## config.mk

```make
export PLATFORM = asap7
export DESIGN_NAME = pong_game_ctrl
export DESIGN_NICKNAME = d
export VERILOG_FILES = /design/src/rtl/pong_pkg.sv /design/src/rtl/paddle_mover.sv /design/src/rtl/pong_game_ctrl.sv
export SDC_FILE = /design/constraint.sdc
export NUM_CORES = 1
export LEC_CHECK = 0
export BUFFER_PORTS_ARGS = -buffer_cell BUFx2_ASAP7_75t_R
export CAP_MARGIN = 15
export CORE_MARGIN = 1
export CORE_UTILIZATION = 25
export CORNER = BC
export DETAILED_ROUTE_END_ITERATION = 8
export GPL_TIMING_DRIVEN = 1
export PLACE_DENSITY_LB_ADDON = 0.3
export SYNTH_ARGS = -nofsm -noshare
export SYNTH_HDL_FRONTEND = slang
export SYNTH_SLANG_ARGS = --single-unit
```

## constraint.sdc

```tcl
# times in ps, capacitances in fF
create_clock -name pixel_clk -period 370 [get_ports pixel_clk]
set_input_delay 55.5 -clock pixel_clk [delete_from_list [all_inputs] [get_ports pixel_clk]]
set_output_delay 55.5 -clock pixel_clk [all_outputs]
set_load 0.5 [all_outputs]
```

## src/rtl/pong_pkg.sv

```systemverilog
// Shared encodings and default geometry for the pong controller.
// The optional PONG_AI_EN build reuses these constants unchanged.
package pong_pkg;

  typedef enum logic [1:0] {
    ST_SERVE     = 2'd0,
    ST_PLAY      = 2'd1,
    ST_POINT     = 2'd2,
    ST_GAME_OVER = 2'd3
  } game_state_e;

  typedef enum logic [1:0] {
    WIN_NONE = 2'd0,
    WIN_P1   = 2'd1,
    WIN_P2   = 2'd2
  } winner_e;

  localparam int COORD_W          = 10;
  localparam int SCORE_W          = 4;
  localparam int DEF_SCREEN_W     = 640;
  localparam int DEF_SCREEN_H     = 480;
  localparam int DEF_PADDLE_W     = 20;
  localparam int DEF_PADDLE_H     = 80;
  localparam int DEF_BALL_SIZE    = 8;
  localparam int DEF_BALL_SPEED   = 2;
  localparam int DEF_PADDLE_SPEED = 4;
  localparam int DEF_WIN_SCORE    = 7;
  localparam int DEF_POINT_FRAMES = 60;

  function automatic logic [SCORE_W-1:0] sat_inc(
    input logic [SCORE_W-1:0] v,
    input logic [SCORE_W-1:0] lim
  );
    return (v >= lim) ? v : v + 1'b1;
  endfunction

endpackage

```

## src/rtl/paddle_mover.sv

```systemverilog
// One paddle: steps per frame tick, clamped to the screen,
// holds when both or neither direction is requested.
module paddle_mover
  import pong_pkg::*;
#(
  parameter int SCREEN_H     = DEF_SCREEN_H,
  parameter int PADDLE_H     = DEF_PADDLE_H,
  parameter int PADDLE_SPEED = DEF_PADDLE_SPEED
) (
  input  logic               clk,
  input  logic               rst,
  input  logic               tick,
  input  logic               en,
  input  logic               up,
  input  logic               down,
  output logic [COORD_W-1:0] y
);

  localparam logic [COORD_W-1:0] Y_MAX =
    COORD_W'(SCREEN_H - PADDLE_H);
  localparam logic [COORD_W-1:0] Y_MID =
    COORD_W'((SCREEN_H - PADDLE_H) / 2);
  localparam logic [COORD_W-1:0] STEP =
    COORD_W'(PADDLE_SPEED);
  localparam logic [COORD_W-1:0] Y_NEAR =
    COORD_W'(SCREEN_H - PADDLE_H - PADDLE_SPEED);

  logic [COORD_W-1:0] y_d;

  always_comb begin
    y_d = y;
    if (tick && en) begin
      unique case (1'b1)
        up && !down:
          y_d = (y <= STEP) ? '0 : y - STEP;
        down && !up:
          y_d = (y >= Y_NEAR) ? Y_MAX : y + STEP;
        default: ;
      endcase
    end
  end

  always_ff @(posedge clk or posedge rst) begin
    if (rst) y <= Y_MID;
    else     y <= y_d;
  end

endmodule

```

## src/rtl/pong_game_ctrl.sv

```systemverilog
// Pong game controller: ball, paddles, scoring and game flow.
// Define PONG_AI_EN to let player 2's paddle chase the ball.
module pong_game_ctrl
  import pong_pkg::*;
#(
  parameter int SCREEN_W     = DEF_SCREEN_W,
  parameter int SCREEN_H     = DEF_SCREEN_H,
  parameter int PADDLE_W     = DEF_PADDLE_W,
  parameter int PADDLE_H     = DEF_PADDLE_H,
  parameter int BALL_SIZE    = DEF_BALL_SIZE,
  parameter int BALL_SPEED   = DEF_BALL_SPEED,
  parameter int PADDLE_SPEED = DEF_PADDLE_SPEED,
  parameter int WIN_SCORE    = DEF_WIN_SCORE,
  parameter int POINT_FRAMES = DEF_POINT_FRAMES
) (
  input  logic               pixel_clk,
  input  logic               reset,
  input  logic               V_visible,
  input  logic               serve,
  input  logic               p1_up,
  input  logic               p1_down,
  input  logic               p2_up,
  input  logic               p2_down,
  output logic [COORD_W-1:0] p1_paddle_Y,
  output logic [COORD_W-1:0] p2_paddle_Y,
  output logic [COORD_W-1:0] ball_X,
  output logic [COORD_W-1:0] ball_Y,
  output logic [SCORE_W-1:0] p1_score,
  output logic [SCORE_W-1:0] p2_score,
  output logic [1:0]         game_state,
  output logic [1:0]         winner
);

  localparam int XW = COORD_W + 1;
  localparam int CW = $clog2(POINT_FRAMES + 1);

  localparam logic [COORD_W-1:0] X_MID =
    COORD_W'((SCREEN_W - BALL_SIZE) / 2);
  localparam logic [COORD_W-1:0] Y_MID =
    COORD_W'((SCREEN_H - BALL_SIZE) / 2);
  localparam logic [COORD_W-1:0] Y_BOT =
    COORD_W'(SCREEN_H - BALL_SIZE);
  localparam logic [COORD_W-1:0] Y_LOW =
    COORD_W'(SCREEN_H - BALL_SIZE - BALL_SPEED);
  localparam logic [COORD_W-1:0] X_LPAD =
    COORD_W'(PADDLE_W);
  localparam logic [COORD_W-1:0] X_RPAD =
    COORD_W'(SCREEN_W - PADDLE_W - BALL_SIZE);
  localparam logic [COORD_W-1:0] L_HIT =
    COORD_W'(PADDLE_W + BALL_SPEED);
  localparam logic [COORD_W-1:0] R_HIT =
    COORD_W'(SCREEN_W - PADDLE_W - BALL_SIZE - BALL_SPEED);
  localparam logic [COORD_W-1:0] R_MISS =
    COORD_W'(SCREEN_W - BALL_SIZE - BALL_SPEED);
  localparam logic [COORD_W-1:0] STEP =
    COORD_W'(BALL_SPEED);
  localparam logic [SCORE_W-1:0] WIN =
    SCORE_W'(WIN_SCORE);
  localparam logic [CW-1:0] CNT_LAST =
    CW'(POINT_FRAMES - 1);

  logic               vis_q;
  logic               frame_tick;
  game_state_e        state_q, state_d;
  winner_e            win_q, win_d;
  logic [COORD_W-1:0] bx_q, bx_d;
  logic [COORD_W-1:0] by_q, by_d;
  logic               dx_q, dx_d;
  logic               dy_q, dy_d;
  logic [SCORE_W-1:0] s1_q, s1_d;
  logic [SCORE_W-1:0] s2_q, s2_d;
  logic [CW-1:0]      cnt_q, cnt_d;
  logic               tgt_q, tgt_d;
  logic               scored;
  logic [COORD_W-1:0] p1_y, p2_y;
  logic               paddle_en;
  logic               p2_cmd_up, p2_cmd_down;
  logic               hit_l, hit_r;
  logic [XW-1:0]      by_w;

  assign frame_tick = vis_q & ~V_visible;
  assign paddle_en  = (state_q != ST_GAME_OVER);

  // Overlap counts any shared pixel row between ball and paddle.
  assign by_w  = {1'b0, by_q};
  assign hit_l = (by_w + XW'(BALL_SIZE) > {1'b0, p1_y}) &&
                 (by_w < {1'b0, p1_y} + XW'(PADDLE_H));
  assign hit_r = (by_w + XW'(BALL_SIZE) > {1'b0, p2_y}) &&
                 (by_w < {1'b0, p2_y} + XW'(PADDLE_H));

`ifdef PONG_AI_EN
  logic [XW-1:0] ball_mid, p2_mid;
  assign ball_mid    = by_w + XW'(BALL_SIZE / 2);
  assign p2_mid      = {1'b0, p2_y} + XW'(PADDLE_H / 2);
  assign p2_cmd_down = (p2_mid + XW'(PADDLE_SPEED) < ball_mid);
  assign p2_cmd_up   = (ball_mid + XW'(PADDLE_SPEED) < p2_mid);
`else
  assign p2_cmd_up   = p2_up;
  assign p2_cmd_down = p2_down;
`endif

  paddle_mover #(
    .SCREEN_H    (SCREEN_H),
    .PADDLE_H    (PADDLE_H),
    .PADDLE_SPEED(PADDLE_SPEED)
  ) u_p1 (
    .clk (pixel_clk),
    .rst (reset),
    .tick(frame_tick),
    .en  (paddle_en),
    .up  (p1_up),
    .down(p1_down),
    .y   (p1_y)
  );

  paddle_mover #(
    .SCREEN_H    (SCREEN_H),
    .PADDLE_H    (PADDLE_H),
    .PADDLE_SPEED(PADDLE_SPEED)
  ) u_p2 (
    .clk (pixel_clk),
    .rst (reset),
    .tick(frame_tick),
    .en  (paddle_en),
    .up  (p2_cmd_up),
    .down(p2_cmd_down),
    .y   (p2_y)
  );

  always_comb begin
    state_d = state_q;
    win_d   = win_q;
    bx_d    = bx_q;
    by_d    = by_q;
    dx_d    = dx_q;
    dy_d    = dy_q;
    s1_d    = s1_q;
    s2_d    = s2_q;
    cnt_d   = cnt_q;
    tgt_d   = tgt_q;
    scored  = 1'b0;
    if (frame_tick) begin
      unique case (state_q)
        ST_SERVE: begin
          bx_d = X_MID;
          by_d = Y_MID;
          if (serve) begin
            state_d = ST_PLAY;
            dx_d    = tgt_q;
            dy_d    = 1'b1;
          end
        end
        ST_PLAY: begin
          if (dy_q) begin
            if (by_q >= Y_LOW) begin
              by_d = Y_BOT;
              dy_d = 1'b0;
            end else begin
              by_d = by_q + STEP;
            end
          end else if (by_q <= STEP) begin
            by_d = '0;
            dy_d = 1'b1;
          end else begin
            by_d = by_q - STEP;
          end
          // Paddle contact wins over a miss on the same tick.
          if (!dx_q) begin
            if (bx_q <= L_HIT && hit_l) begin
              bx_d = X_LPAD;
              dx_d = 1'b1;
            end else if (bx_q < STEP) begin
              s2_d   = sat_inc(s2_q, WIN);
              tgt_d  = 1'b0;
              scored = 1'b1;
            end else begin
              bx_d = bx_q - STEP;
            end
          end else begin
            if (bx_q >= R_HIT && hit_r) begin
              bx_d = X_RPAD;
              dx_d = 1'b0;
            end else if (bx_q > R_MISS) begin
              s1_d   = sat_inc(s1_q, WIN);
              tgt_d  = 1'b1;
              scored = 1'b1;
            end else begin
              bx_d = bx_q + STEP;
            end
          end
          if (scored) begin
            state_d = ST_POINT;
            cnt_d   = '0;
            bx_d    = X_MID;
            by_d    = Y_MID;
          end
        end
        ST_POINT: begin
          bx_d = X_MID;
          by_d = Y_MID;
          if (cnt_q == CNT_LAST) begin
            cnt_d = '0;
            if (s1_q == WIN) begin
              state_d = ST_GAME_OVER;
              win_d   = WIN_P1;
            end else if (s2_q == WIN) begin
              state_d = ST_GAME_OVER;
              win_d   = WIN_P2;
            end else begin
              state_d = ST_SERVE;
            end
          end else begin
            cnt_d = cnt_q + 1'b1;
          end
        end
        ST_GAME_OVER: begin
          if (serve) begin
            state_d = ST_SERVE;
            win_d   = WIN_NONE;
            s1_d    = '0;
            s2_d    = '0;
            tgt_d   = 1'b1;
          end
        end
        default: ;
      endcase
    end
  end

  always_ff @(posedge pixel_clk or posedge reset) begin
    if (reset) begin
      vis_q   <= 1'b0;
      state_q <= ST_SERVE;
      win_q   <= WIN_NONE;
      bx_q    <= X_MID;
      by_q    <= Y_MID;
      dx_q    <= 1'b1;
      dy_q    <= 1'b1;
      s1_q    <= '0;
      s2_q    <= '0;
      cnt_q   <= '0;
      tgt_q   <= 1'b1;
    end else begin
      vis_q   <= V_visible;
      state_q <= state_d;
      win_q   <= win_d;
      bx_q    <= bx_d;
      by_q    <= by_d;
      dx_q    <= dx_d;
      dy_q    <= dy_d;
      s1_q    <= s1_d;
      s2_q    <= s2_d;
      cnt_q   <= cnt_d;
      tgt_q   <= tgt_d;
    end
  end

  assign p1_paddle_Y = p1_y;
  assign p2_paddle_Y = p2_y;
  assign ball_X      = bx_q;
  assign ball_Y      = by_q;
  assign p1_score    = s1_q;
  assign p2_score    = s2_q;
  assign game_state  = state_q;
  assign winner      = win_q;

endmodule

```

[Word-level counts from Yosys, hierarchy flattened]
Cells that the tools add are included.
Storage, ports and cells
  input port bits: 8
  bits in registers: 62
  word-level logic and storage cells: 170
Operators by class
  $add $sub $neg: 14
  equality and inequality tests: 26
  order comparisons: 16
  multiplexer cells: 66
  reduce and logical (&&, ||, !) cells: 33
  bitwise operators: 2
Operators with widths (number)
  10-bit 2-to-1 mux: 14
  10-bit case mux with 2 select lines: 4
  4-bit 2-to-1 mux: 9
  10-bit by 9-bit >= comparator with 1-bit output (second input constant): 3
  2-bit != test (second input constant): 13
  10-bit by 7-bit adder with 11-bit output (second input constant): 2
  11-bit by 10-bit > comparator with 1-bit output: 2
  10-bit by 11-bit less-than comparator with 1-bit output: 2
  7-bit AND reduction: 3
  10-bit by 2-bit adder with 10-bit output (second input constant): 2
  10-bit by 3-bit adder with 10-bit output (second input constant): 2
  10-bit by 3-bit <= comparator with 1-bit output (second input constant): 2
  1-bit 2-to-1 mux: 20
  10-bit by 2-bit subtractor with 10-bit output (second input constant): 2
  10-bit by 3-bit subtractor with 10-bit output (second input constant): 2
  2-bit 2-to-1 mux: 9
  4-bit case mux with 2 select lines: 2
  3-bit != test (second input constant): 5
  2-bit nonzero test: 7
  6-bit 2-to-1 mux: 2
  6-bit case mux with 2 select lines: 1
  10-bit by 4-bit adder with 11-bit output (second input constant): 1
  10-bit >= comparator (second input constant): 1
  10-bit > comparator (second input constant): 1
  24 further kinds: 46

[Depth between registers and ports, before layout]
Gate-level depths: netlist of the first run.
  depth after elaboration: 10
  depth in mapped cells: 15
  depth with buffers taken out: 12

[Cells and area by module]
Synthesis of the first run repeated with hierarchy kept, for this count alone.
Unflattened totals
  cell total of the unflattened synthesis: 761
  area total of the unflattened synthesis: 91.387 µm²
Modules (own cells, without submodules)
  pong_game_ctrl: cells each 575, area each 68.264 µm², times used 1
  paddle_mover: cells each 93, area each 11.562 µm², times used 2

[Worst setup path before layout of the first run]
No wires, ideal clock.
  path type: register to register
  start point: register by_q[4], in the netlist ball_Y[4]
  end point: register bx_q[1], in the netlist ball_X[1]
  path buffers: 2
  period minus slack after synthesis: 350.7 ps
  path slack: 19.3 ps
  data arrival time: 336.0 ps
  library setup time: 14.7 ps
  required time: 355.3 ps
  stages on the path, launching flop included: 15
  path through: DFFASRHQNx1 > OR5x1 > BUFx3 > NOR2x1 > FAx1 > INVx1 > OA21x2 > OA211x2 > AO221x1 > AOI211x1 > OA21x2 > OA21x2 > BUFx6f > AND4x1 > AO21x2
On the way
  cells in the longest elaborated chain, start to end: 10
  elaborated cells on any way between the ends: 22
RTL lines
  from (decl): line pong_game_ctrl.sv:67  | logic [COORD_W-1:0] by_q, by_d;
  from (signal assigned): line pong_game_ctrl.sv:248  | by_q <= by_d;
  10-bit by 4-bit adder with 11-bit output: line pong_game_ctrl.sv:86, pong_game_ctrl.sv:88
  11-bit by 10-bit > comparator with 1-bit output (on tied branches): line pong_game_ctrl.sv:86, pong_game_ctrl.sv:88
  1-bit logical AND (on tied branches): line pong_game_ctrl.sv:86, pong_game_ctrl.sv:88
  1-bit logical AND (on tied branches): line pong_game_ctrl.sv:169, pong_game_ctrl.sv:180
  1-bit 2-to-1 mux (on tied branches): line pong_game_ctrl.sv:169, pong_game_ctrl.sv:180
  1-bit 2-to-1 mux: line pong_game_ctrl.sv:168  | if (!dx_q) begin
  1-bit 2-to-1 mux: line pong_game_ctrl.sv:143  | unique case (state_q)
  1-bit 2-to-1 mux: line pong_game_ctrl.sv:142  | if (frame_tick) begin
  5-bit != test (no source line) / 10-bit 2-to-1 mux (equally long branches)
  4-bit AND reduction (no source line) / 10-bit case mux with 2 select lines (equally long branches)
  to (signal assigned): line pong_game_ctrl.sv:235  | bx_q <= X_MID;
  to (signal assigned): line pong_game_ctrl.sv:247  | bx_q <= bx_d;
  to (decl): line pong_game_ctrl.sv:66  | logic [COORD_W-1:0] bx_q, bx_d;
Parallel ways exist; a longest one is shown, timed or not. The select of a mux whose other input is x is not followed.
A chain may end at the register's enable or synchronous reset.

[Final worst setup path of the first run]
  start point: register by_q[5], in the netlist ball_Y[5]
  end point: register by_q[1], in the netlist ball_Y[1]
On the way
  cells in the longest elaborated chain, start to end: 10
  elaborated cells on any way between the ends: 21
RTL lines
  10-bit by 4-bit adder with 11-bit output: line pong_game_ctrl.sv:86, pong_game_ctrl.sv:88
  11-bit by 10-bit > comparator with 1-bit output (on tied branches): line pong_game_ctrl.sv:86, pong_game_ctrl.sv:88
  1-bit logical AND (on tied branches): line pong_game_ctrl.sv:86, pong_game_ctrl.sv:88
  1-bit logical AND (on tied branches): line pong_game_ctrl.sv:169, pong_game_ctrl.sv:180
  1-bit 2-to-1 mux (on tied branches): line pong_game_ctrl.sv:169, pong_game_ctrl.sv:180
  1-bit 2-to-1 mux: line pong_game_ctrl.sv:168
  1-bit 2-to-1 mux: line pong_game_ctrl.sv:143
  1-bit 2-to-1 mux: line pong_game_ctrl.sv:142
  10-bit 2-to-1 mux *: line pong_game_ctrl.sv:191  | if (scored) begin
  10-bit case mux with 2 select lines *: line pong_game_ctrl.sv:143
Mark *: on every way between the ends. The rest lies on a longest branch, timed or not. The select of a mux whose other input is x is not followed.

==> reports/summary.md, run 1 <==
The fraction of the cycle the final worst path needs works out to 0.957. The run gives 0 ps as the final setup TNS. In this run the worst hold path is classified as primary input to flop.

The flow ran to the end, and the final reports show no timing, DRC or antenna violations. Switching share of power: 0.452. The distinct cell type count of the synthesized netlist is 44, and the total routing usage reported by global routing is 0.0617. In this run the critical register-to-register path is captured at ball_Y[1]. The total area inside the core boundary comes to 328 µm². The run gives 389 ps as the arrival time reported for the critical path endpoint.

Each instance of the synthesized netlist takes up on average 0.121 µm². Detailed routing inserted a total of 6,730 vias. The first routing iteration left 130 violations. Count of final hold-check violations: 0.

In this run the most critical hold path is launched from V_visible. The total I/O pin count was 60. Setup repair after global routing left no endpoint under its margin. Compared with the post-synthesis result, the final layout area differs by 12.1%. The worst path in the final design needs a cycle of 354 ps, including I/O delays and setup. The cell count after synthesis came out at 683. The biggest area consumer among synthesized cells was DFFASRHQNx1_ASAP7_75t_R. Total detailed-routing wirelength: 2100 µm. The count of cells in the finished layout, fillers not included, comes to 912. Using the TritonRoute via totals, the vias-per-cell ratio works out to 7.38.

The type of the setup path with the least slack was flop to flop. The worst-case clock buffer depth is 2. The tools report the sequential element share of the synthesized area as 0.256. The power spent charging and discharging nets was 0.829 mW. Of all nets on the critical path, the largest fanout is 8.

In this run the horizontal extent of the chip is 20.2 µm. The logs give 82.9 µm² for the summed instance area of the synthesized netlist and 1,576 for the filler cell count. The leakage power summed over all cells was 53.5 nW.

Setup violations remaining at the end of the flow were counted as 0. Once layout is done, the placed cells without fillers occupy 92.9 µm². The first global-routing pass estimated 3210 µm of wire. Instance count after placement with tap cells included: 902.

The insertion delay of the later-clocked pin in the worst-skew pair was 49 ps. In this run, CTS created clock tree buffers numbering 5. The logs give 0 for the number of buffers added to fix hold violations after cts and 4.68 ps for the setup clock skew after layout. The floorplan has 67 rows. Global routing finished with a remaining overflow of 0.

The logs give 0.258 for the part of the total power dissipated in sequential elements and 4 for the total iterations of the first detailed-routing run. The logs give 0.077 for the clock network power share and 0.283 for the final core utilization. The tools report the pin count of the biggest net entering global routing as 47.

In the layout the commonest cells are 73 x INVx1_ASAP7_75t_R, 56 x DFFASRHQNx1_ASAP7_75t_R, 56 x TIEHIx1_ASAP7_75t_R. The worst hold path cell count is 1, and the total of warnings raised by yosys is 1. The root buffer cell chosen for the clock tree is BUFx4_ASAP7_75t_R. Maximum operating frequency: 2820 MHz. Clock slew at the register clock pins of the worst setup and hold paths: 26 ps. The run gives 1.00 mW as the internal cell power. After detailed routing, the average wire length per cell comes to 2.30 µm. In this run the number of H-tree levels came out at 2.

The estimated wirelength of the detail-placed design is 1580 µm, and the number of max-slew violations in the final report is 0. In this run the vertical extent of the chip is 20.2 µm. The top cell type's share of synthesized area was 0.256; the post-detailed-route count of antenna-violating nets was 0. The tools report the endpoint kind of the worst setup timing path as a flop.

At the worst endpoint, the required time is 405 ps. Input and output buffers added on the ports amount to 53. The placed instances occupy a cell area of 91.6 µm². TritonCTS built the clock tree.

The highest ir drop seen on vdd was 0.00332 V; the power after layout was 1.83 mW. Power density relative to cell area: 19,700 nW/µm². After synthesis, the cell types taking the most area are DFFASRHQNx1_ASAP7_75t_R 26%, OA21x2_ASAP7_75t_R 5.4%, AO21x1_ASAP7_75t_R 5.3%.

The die covers 408 µm². The antenna cell count is 0. The combinational share of power was 0.665. Share of post-route cells with drive strength above 1: 0.350. The run gives 5,999 as the number of global-route vias before repair.

For hold timing, the worst endpoint is vis_q. For the pin with the worst max-slew slack, the measured transition is 195 ps. Once the clock tree was built, the setup fixing pass inserted 0 buffers. The headroom to the max-slew limit is 0.390, and the clock net sink count is 56.

The worst reg2reg path depth is 13, and the number of nets at the end of the flow is 787. The tools report the startpoint class of the critical path as a flop. The starting density of the core was 0.252. In this run, synthesis produced a sequential element count of 56.

The run gives 0 as the remaining design rule violation count. In this run the critical register-to-register path is launched from ball_Y[5]. The congestion estimate from routability-driven global placement came to 0.555.

The setup slack of the worst register-to-register path came out at 16 ps. The library cell used most frequently in the layout, excluding fill and tap cells, is INVx1_ASAP7_75t_R. The tool flagged a number of max-cap violations equal to 0. Post-CTS repair changed the size of 0 cells.
==> worst max path at each step <==
stage | to | depth (start not counted) | start | slack [ps]
finish | ball_Y[1] | 13 | ball_Y[5] | 16
global route | ball_Y[1] | 13 | ball_Y[5] | 3
CTS | ball_Y[1] | 13 | ball_Y[5] | 14
detailed placement | ball_Y[1] | 13 | ball_Y[5] | 20
global placement | ball_Y[1] | 13 | ball_Y[5] | 22
floorplan | ball_X[1] | 14 | ball_Y[4] | 19
==> state kept, by name (all words and copies together), names as in the netlist <==
register	flops
ball_X	9
winner	2
tgt_q	1
cnt_q	6
dx_q	1
p1_score	4
u_p1.y	8
u_p2.y	8
ball_Y	9
vis_q	1
p2_score	4
dy_q	1
game_state	2
==> layer usage <==
metal  wire length [µm]  GRT usage
M3                 1070      0.129
M7                    0          0
M4                  112     0.0110
M5                   38     0.0125
M6                    0          0
M2                  880      0.145
==> final cells by class <==
cell class                      instances  area (µm²)  share of cell area
Timing Repair Buffer                   85        6.84              0.0736
Tap cell                              134        3.91              0.0421
Clock inverter                          2       0.408             0.00439
Multi-Input combinational cell        491        53.7               0.578
Sequential cell                        56        21.2               0.228
Tie cell                               62        2.71              0.0292
Inverter                               76        3.37              0.0362
Clock buffer                            6       0.744             0.00800
==> critical path, stage by stage, from the launching register on <==
cell and delay (ps):
DFFASRHQNx1_ASAP7_75t_R 48, OR5x1_ASAP7_75t_R 38, NOR2x1_ASAP7_75t_R 18, FAx1_ASAP7_75t_R 35, INVx1_ASAP7_75t_R 8, OA21x2_ASAP7_75t_R 16, OA211x2_ASAP7_75t_R 28, AO221x1_ASAP7_75t_R 25
AOI211x1_ASAP7_75t_R 12, OA21x2_ASAP7_75t_R 23, OA21x2_ASAP7_75t_R 27, BUFx3_ASAP7_75t_R 23, OA211x2_ASAP7_75t_R 22, AO21x1_ASAP7_75t_R 14
==> power groups by stage <==
stage,combinational (mW),sequential [mW],clock (mW)
6_report,1.22,0.472,0.142
5_1_grt,1.27,0.482,0.153
4_1_cts,1.22,0.472,0.145
3_5_place_dp,1.22,0.480,0
3_3_place_gp,1.22,0.479,0
2_1_floorplan,1.12,0.392,0
==> cells in the mapped netlist <==
| library cell | n |
|---|---|
| DFFASRHQNx1_ASAP7_75t_R | 56 |
| NAND2x1_ASAP7_75t_R | 29 |
| INVx2_ASAP7_75t_R | 2 |
| AO21x2_ASAP7_75t_R | 5 |
| OA211x2_ASAP7_75t_R | 19 |
| AO33x2_ASAP7_75t_R | 1 |
| AO32x1_ASAP7_75t_R | 21 |
| INVx1_ASAP7_75t_R | 74 |
| XNOR2x1_ASAP7_75t_R | 2 |
| OA33x2_ASAP7_75t_R | 1 |
| OA22x2_ASAP7_75t_R | 6 |
| TIELOx1_ASAP7_75t_R | 1 |
| OR5x1_ASAP7_75t_R | 5 |
| OA21x2_ASAP7_75t_R | 44 |
| AO21x1_ASAP7_75t_R | 50 |
| AOI21x1_ASAP7_75t_R | 15 |
| OAI21x1_ASAP7_75t_R | 20 |
| NOR3x1_ASAP7_75t_R | 3 |
| FAx1_ASAP7_75t_R | 2 |
| BUFx6f_ASAP7_75t_R | 3 |
| MAJx2_ASAP7_75t_R | 3 |
| XNOR2x2_ASAP7_75t_R | 24 |
| OA31x2_ASAP7_75t_R | 3 |
| OR2x2_ASAP7_75t_R | 19 |
| NOR2x1_ASAP7_75t_R | 24 |
| AOI221x1_ASAP7_75t_R | 1 |
| AO211x2_ASAP7_75t_R | 3 |
| AOI211x1_ASAP7_75t_R | 7 |
| AOI22x1_ASAP7_75t_R | 9 |
| AND2x2_ASAP7_75t_R | 37 |
| AO221x1_ASAP7_75t_R | 13 |
| TIEHIx1_ASAP7_75t_R | 1 |
| OR4x1_ASAP7_75t_R | 7 |
| AO22x1_ASAP7_75t_R | 9 |
| OAI22x1_ASAP7_75t_R | 5 |
| BUFx2_ASAP7_75t_R | 52 |
| BUFx3_ASAP7_75t_R | 3 |
| NOR2x2_ASAP7_75t_R | 2 |
| OA221x2_ASAP7_75t_R | 1 |
| XOR2x2_ASAP7_75t_R | 7 |
| AO31x2_ASAP7_75t_R | 1 |
| AND3x1_ASAP7_75t_R | 48 |
| AND4x1_ASAP7_75t_R | 13 |
| OR3x1_ASAP7_75t_R | 32 |
==> stage by stage <==
stage          setup slack (ps)  hold WS [ps]
4_1_cts                    14.0          6.93
6_report                   15.9          9.97
3_5_place_dp               20.3          41.6
3_3_place_gp               22.1          41.9
2_1_floorplan              19.3          39.7
5_1_grt                    2.73          5.94
==> kinds of logic (layout without fill, tap and decap cells) <==
logic type / after synthesis / count (layout) / share of synthesized area
buf+inv: 134 / 169 / 0.0947
simple gates: 219 / 219 / 0.240
flops: 56 / 56 / 0.256
compound gates: 234 / 234 / 0.334
xor+xnor: 33 / 33 / 0.0642
other cells: 2 / 62 / 0.00106
fa+ha+maj: 5 / 5 / 0.00968
(Power assumes the default switching activity.)
==> run 2: changes to the inputs <==
Settings changed: PLACE_DENSITY set to 0.47, PLACE_DENSITY_LB_ADDON 0.3 to not set.
==> reports/summary.md, run 2 (synthesized netlist as in run 1, its figures left out) <==
The run finished with clean final reports. The tools report the last weighted congestion value of the routability-driven placer as 0.542 (-2.3%). The logs give 914 (+0.22%) for the final cell count without fillers and 0 (unchanged) for the number of max-slew violations in the final report. The clock slew at the register clock pins of the worst setup and hold paths is 27 ps (about the same). The area of the placeable core is 328 µm² (unchanged), and the H-tree depth reported by CTS is 2 (unchanged). The antenna cell count was 0 (unchanged). The M2 wire length is 914 µm (+3.9%). The run gives 5 (unchanged) as the clock buffer count from CTS.

The type of the most critical hold path is primary input to flop. The cell at the root of the clock tree was BUFx4_ASAP7_75t_R. The total detailed-routing wirelength is 2180 µm (+3.9%), and the worst hold path cell count is 1 (unchanged). The starting density of the core is 0.252 (unchanged). The worst hold path terminates at vis_q.

The peak per-stage delay on the critical path came out at 49 ps (about the same). The endpoint kind of the worst setup timing path is a flop. The highest fanout seen on the critical path works out to 19 (+11).

The largest delay contributor family on the critical path was compound AO/OA/AOI/OAI gates. The number of global-route vias before repair is 5,967 (-0.53%), and the estimated wirelength of the detail-placed design is 1660 µm (+4.6%). The number of rows in the core area came out at 67 (unchanged). Buffering stage count on the worst path with inverters included: 2 (unchanged). The vertical extent of the die was 20.2 µm (unchanged); the number of nets at the end of the flow was 789 (+0.25%). The tools report the power after layout as 1.83 mW (about the same).

Setup repair after global routing left no endpoint under its margin. The final standard cell area without fillers came out at 93.2 µm² (+0.27%). The worst setup slack after layout is 18.2 ps (+2.26 ps). The run gives 56 (unchanged) as the clock net sink count. Startpoint class of the critical path: a flop. The tools report the count of buffers added by post-CTS timing repair for setup as 0 (unchanged). The placed instance area was 92.1 µm² (+0.57%); the layout overhead on the synthesized area was 12.4%. The tools report the leftover overflow at the end of global routing as 0 (unchanged).

TritonCTS built the clock tree. The tools report the via count as 6,742 (+0.18%). The standard cell with the maximum stage delay on the critical path was DFFASRHQNx1_ASAP7_75t_R. The setup-violating endpoint count in the final report is 0 (unchanged). Worst hold margin: 8.83 ps (-1.15 ps).

The post-detailed-route count of antenna-violating nets was 0 (unchanged). The global-route wire length before repair was 3330 µm (+3.6%); the remaining design rule violation count was 0 (unchanged). The run gives 0.284 (+0.000756) as the final core utilization. The total die area is 408 µm² (unchanged), and the worst-case clock buffer depth is 2 (unchanged). The arrival time reported for the critical path endpoint is 387 ps (about the same), and the pin count of the biggest net entering global routing is 30 (-36%). In the layout the commonest cells are 73 x INVx1_ASAP7_75t_R, 56 x DFFASRHQNx1_ASAP7_75t_R, 56 x TIEHIx1_ASAP7_75t_R. The total I/O pin count was 60 (unchanged); the post-cts gate resize count was 0 (unchanged). The startpoint identified for the worst register-to-register timing path is ball_Y[5]. The endpoint identified for the worst register-to-register timing path is ball_Y[1].

The pre-CTS setup slack came out at 23.7 ps (+3.43 ps). The startpoint identified for the worst hold timing path is V_visible. The amount of wire on M3 after detailed routing is 1100 µm (+3.4%). The die extent in x was 20.2 µm (unchanged).

The fraction of the cycle the final worst path needs works out to 0.951 (-0.00612). Wire length on M4: 121 µm (+8.0%). Path length in cells of the critical path: 12 (-1). The leading cell type in the layout, fill and taps excluded is INVx1_ASAP7_75t_R. The number of buffers inserted by port buffering is 53 (unchanged), and the highest ir drop seen on vdd is 0.00339 V (+1.9%). Number of buffers added to fix hold violations after cts: 0 (unchanged).

The share of post-route cells with drive strength above 1 is 0.351 (+0.00167), and the total routing usage reported by global routing is 0.0642 (+0.00256). The final setup TNS came out at 0 ps (unchanged). The setup clock skew after layout is 4.23 ps (-0.450 ps), and the insertion delay of the later-clocked pin in the worst-skew pair is 49 ps (about the same). The final period demand of the worst path is 352 ps (-2.26 ps).

The critical path is of the flop to flop type. Worst reg2reg path depth: 12 (-1). Leakage power summed over all cells: 53.9 nW (+0.65%). The slew of the pin with the lowest slew margin was 137 ps (-58.0 ps); the instance count after placement with tap cells included was 906 (+0.44%). Setup slack of the worst register-to-register path: 18 ps (+2 ps). Power density relative to cell area: 19,700 nW/µm² (-0.34%). For the number of max-capacitance violations reported, the log shows 0 (unchanged).

The signal on the critical path passes through BUFx6f, OR4x1, XNOR2x1, OA221x2, OA211x2, AO221x1, AOI211x1, OA21x2, OA21x2, BUFx6f, OA211x2, AO21x1. Maximum operating frequency: 2840 MHz (+0.64%). The final routed wire length divided by cell count is 2.39 µm (+3.7%), and the per-cell via count in the routed design is 7.38 (about the same).

The total iterations of the first detailed-routing run came out at 4 (unchanged). The run gives 0 (unchanged) as the count of final hold-check violations. For the number of DRC markers after the initial detailed-route iteration, the log shows 196 (+51%).

The required arrival time at the worst endpoint was 405 ps (about the same); the headroom to the max-slew limit was 0.572 (+0.181).
-- run 2: changes by cell type in the layout (fill, tap and decap cells not counted) --
cell                      delta
BUFx12_ASAP7_75t_R           -1
BUFx3_ASAP7_75t_R            -1
BUFx6f_ASAP7_75t_R           +3
CKINVDCx5p33_ASAP7_75t_R     -1
CKINVDCx6p67_ASAP7_75t_R     +1
INVx5_ASAP7_75t_R            +1
-- run 2: worst max path at each step --
| stage | startpoint | to | slack [ps] |
|---|---|---|---|
| 5_1_grt | ball_Y[4] | ball_Y[1] | 7 |
| 4_1_cts | ball_Y[5] | ball_Y[1] | 18 |
| 6_report | ball_Y[5] | ball_Y[1] | 18 |
| 2_1_floorplan | ball_Y[4] | ball_X[1] | 19 |
| 3_5_place_dp | ball_Y[5] | ball_Y[1] | 24 |
| 3_3_place_gp | ball_Y[5] | ball_Y[1] | 27 |
-- run 2: layout make-up --
type                            instances  area, µm²
Tap cell                              134       3.91
Inverter                               76       3.37
Clock buffer                            5      0.510
Sequential cell                        56       21.2
Timing Repair Buffer                   87       7.19
Clock inverter                          3      0.539
Tie cell                               62       2.71
Fill cell                            1612        235
Multi-Input combinational cell        491       53.7
-- run 2: power by group --
group | leakage [nW] | switching, mW | internal [mW]
registers | 6.46 | 0.139 | 0.321
logic | 46.8 | 0.606 | 0.634
clock network | 0.643 | 0.0916 | 0.0407
-- run 2: routing by layer --
| metal | vias to the layer above | share of wire | GRT usage |
|---|---|---|---|
| M5 | 0 | 0.019 | 0.0127 |
| M7 | - | 0 | 0 |
| M2 | 3884 | 0.42 | 0.152 |
| M1 | 2551 | - | - |
| M3 | 266 | 0.51 | 0.133 |
| M6 | 0 | 0 | 0 |
| M4 | 41 | 0.055 | 0.0130 |
==> run 3: changes to the inputs <==
Settings changed: CORE_UTILIZATION 25 to 35, PLACE_DENSITY 0.47 to 0.59.
==> reports/summary.md, run 3 (synthesized netlist as in run 1, its figures left out) <==
The vertical extent of the die is 17.4 µm (-14%), and the number of rows in the core area is 56 (-16%). The logs give 91.1 µm² (-1.1%) for the placed instance area and 0 (unchanged) for the count of final hold-check violations. The logs give 232 µm² (-29%) for the area of the placeable core and 2 (unchanged) for the worst-case clock buffer depth.

The tools report the number of max-slew violations in the final report as 0 (unchanged). The tools report the instance count after placement with tap cells included as 882 (-2.6%). The die extent in x was 17.4 µm (-14%). For the number of max-capacitance violations reported, the log shows 0 (unchanged). Type of the setup path with the least slack: flop to flop. The power after layout was 1.81 mW (-1.2%). The number of buffers inserted by port buffering was 53 (unchanged).

The slew of the pin with the lowest slew margin is 180 ps (+42.7 ps), and the last weighted congestion value of the routability-driven placer is 0.559 (+3.1%). The number of nets at the end of the flow was 787 (-0.25%). The estimated wirelength of the detail-placed design came out at 1490 µm (-10%). The number of global-route vias before repair was 5,988 (+0.35%); the clock slew at the register clock pins of the worst setup and hold paths was 26 ps (about the same). Final cell count without fillers: 890 (-2.6%). TritonCTS built the clock tree. The run gives 60 (unchanged) as the total I/O pin count. The run gives 2 (unchanged) as the H-tree depth reported by CTS. STA classifies the critical path startpoint as a flop.

The total die area came out at 302 µm² (-26%). Setup repair after global routing left no endpoint under its margin. The tools report the post-detailed-route count of antenna-violating nets as 0 (unchanged).

The worst setup path is captured at a flop. The pin count of the biggest net entering global routing was 45 (+50%); the final standard cell area without fillers was 92.1 µm² (-1.2%). The clock buffer count from CTS was 5 (unchanged). Number of DRC markers after the initial detailed-route iteration: 174 (-11%). The beginning of the worst register-to-register path was ball_Y[5]. The tools report the via count as 6,785 (+0.64%). The worst register-to-register path ends at ball_Y[1]. For the setup clock skew after layout, the log shows 5.98 ps (+1.75 ps). Leftover overflow at the end of global routing: 0 (unchanged). The logs give 3100 µm (-6.8%) for the global-route wire length before repair and 2790 MHz (-1.7%) for the maximum operating frequency. The number of buffers added to fix hold violations after cts came out at 0 (unchanged). The post-cts gate resize count is 0 (unchanged), and the pre-CTS setup slack is 19.3 ps (-4.39 ps). The worst hold path terminates at vis_q. The tools report the starting density of the core as 0.357 (+0.105). For the worst hold margin, the log shows 9.09 ps (+0.269 ps). The power density relative to cell area is 19,700 nW/µm² (about the same).

The leading cell type in the layout, fill and taps excluded was INVx1_ASAP7_75t_R. The required arrival time at the worst endpoint is 406 ps (about the same), and the final period demand of the worst path is 358 ps (+5.95 ps). The highest fanout seen on the critical path was 19 (unchanged); the worst reg2reg path depth was 12 (unchanged). The type of the most critical hold path is primary input to flop. The run gives 12 ps (-6 ps) as the setup slack of the worst register-to-register path. The logs give 393 ps (+6 ps) for the arrival time reported for the critical path endpoint and 0 (unchanged) for the antenna cell count.

The run gives 0.00424 V (+25%) as the highest ir drop seen on vdd. The worst hold path cell count was 1 (unchanged); the total routing usage reported by global routing was 0.0782 (+0.0140). The final routed wire length divided by cell count is 2.22 µm (-6.8%), and the headroom to the max-slew limit is 0.438 (-0.134). For the total detailed-routing wirelength, the log shows 1980 µm (-9.3%). The area growth from synthesis to layout is 11.1%.

In the layout the commonest cells are 73 x INVx1_ASAP7_75t_R, 56 x DFFASRHQNx1_ASAP7_75t_R, 56 x TIEHIx1_ASAP7_75t_R. The fraction of the cycle the final worst path needs came out at 0.967 (+0.0161). The run gives 12.2 ps (-5.95 ps) as the worst setup slack after layout. The run gives 4 (unchanged) as the total iterations of the first detailed-routing run.

Insertion delay of the later-clocked pin in the worst-skew pair: 50 ps (about the same). The setup-violating endpoint count in the final report was 0 (unchanged); the leakage power summed over all cells was 53.5 nW (-0.80%). The final core utilization came out at 0.397 (+0.113).

Cell at the root of the clock tree: BUFx4_ASAP7_75t_R. The remaining design rule violation count is 0 (unchanged), and the clock net sink count is 56 (unchanged). The flow ran to the end, and the final reports show no timing, DRC or antenna violations. The run gives 0 ps (unchanged) as the final setup TNS.

Startpoint of the worst hold path: V_visible. The per-cell via count in the routed design is 7.62 (+3.4%). Count of buffers added by post-CTS timing repair for setup: 0 (unchanged). The share of post-route cells with drive strength above 1 was 0.350 (-0.00167).
run 3: cell types whose count changed in the layout (fill, tap and decap cells not counted), sizes merged:
cell	delta
BUF	-2
run 3: per-layer routing:
metal	routed length, µm	track usage	vias up
M1	-	-	2547
M2	807	0.190	3836
M3	986	0.159	355
M4	143	0.0153	47
M5	42	0.0146	0
M6	0	0	0
M7	0	0	-
run 3: area by class of cell:
class	count	area (µm²)
fill	1222	140
multi-input combinational	491	53.7
sequential	56	21.2
timing repair buffer	85	6.78
inverter	76	3.37
tap	112	3.27
tie	62	2.71
clock buffer	5	0.510
clock inverter	3	0.510
run 3: where the power goes:
part           internal (mW)  total (mW)  switching (mW)
combinational          0.625        1.22           0.591
sequential             0.321       0.467           0.146
clock                 0.0399       0.127          0.0874
total                  0.985        1.81           0.825
run 3: worst max-delay path by stage:
stage	start	endpoint	slack [ps]	cells past startpoint
3_3_place_gp	ball_Y[4]	ball_Y[1]	22	13
3_5_place_dp	ball_Y[4]	ball_Y[1]	19	13
2_1_floorplan	ball_Y[4]	ball_X[1]	19	14
6_report	ball_Y[5]	ball_Y[1]	12	12
5_1_grt	ball_Y[7]	ball_Y[1]	3	13
4_1_cts	ball_Y[7]	ball_Y[1]	15	13
run 3: critical path, stage by stage, from the launching register on:
cell	delay, ps
DFFASRHQNx1_ASAP7_75t_R	45
BUFx3_ASAP7_75t_R	28
OR4x1_ASAP7_75t_R	38
XNOR2x1_ASAP7_75t_R	24
OA221x2_ASAP7_75t_R	30
OA211x2_ASAP7_75t_R	25
AO221x1_ASAP7_75t_R	25
AOI211x1_ASAP7_75t_R	12
OA21x2_ASAP7_75t_R	23
OA21x2_ASAP7_75t_R	30
BUFx6f_ASAP7_75t_R	22
OA211x2_ASAP7_75t_R	21
AO21x1_ASAP7_75t_R	13
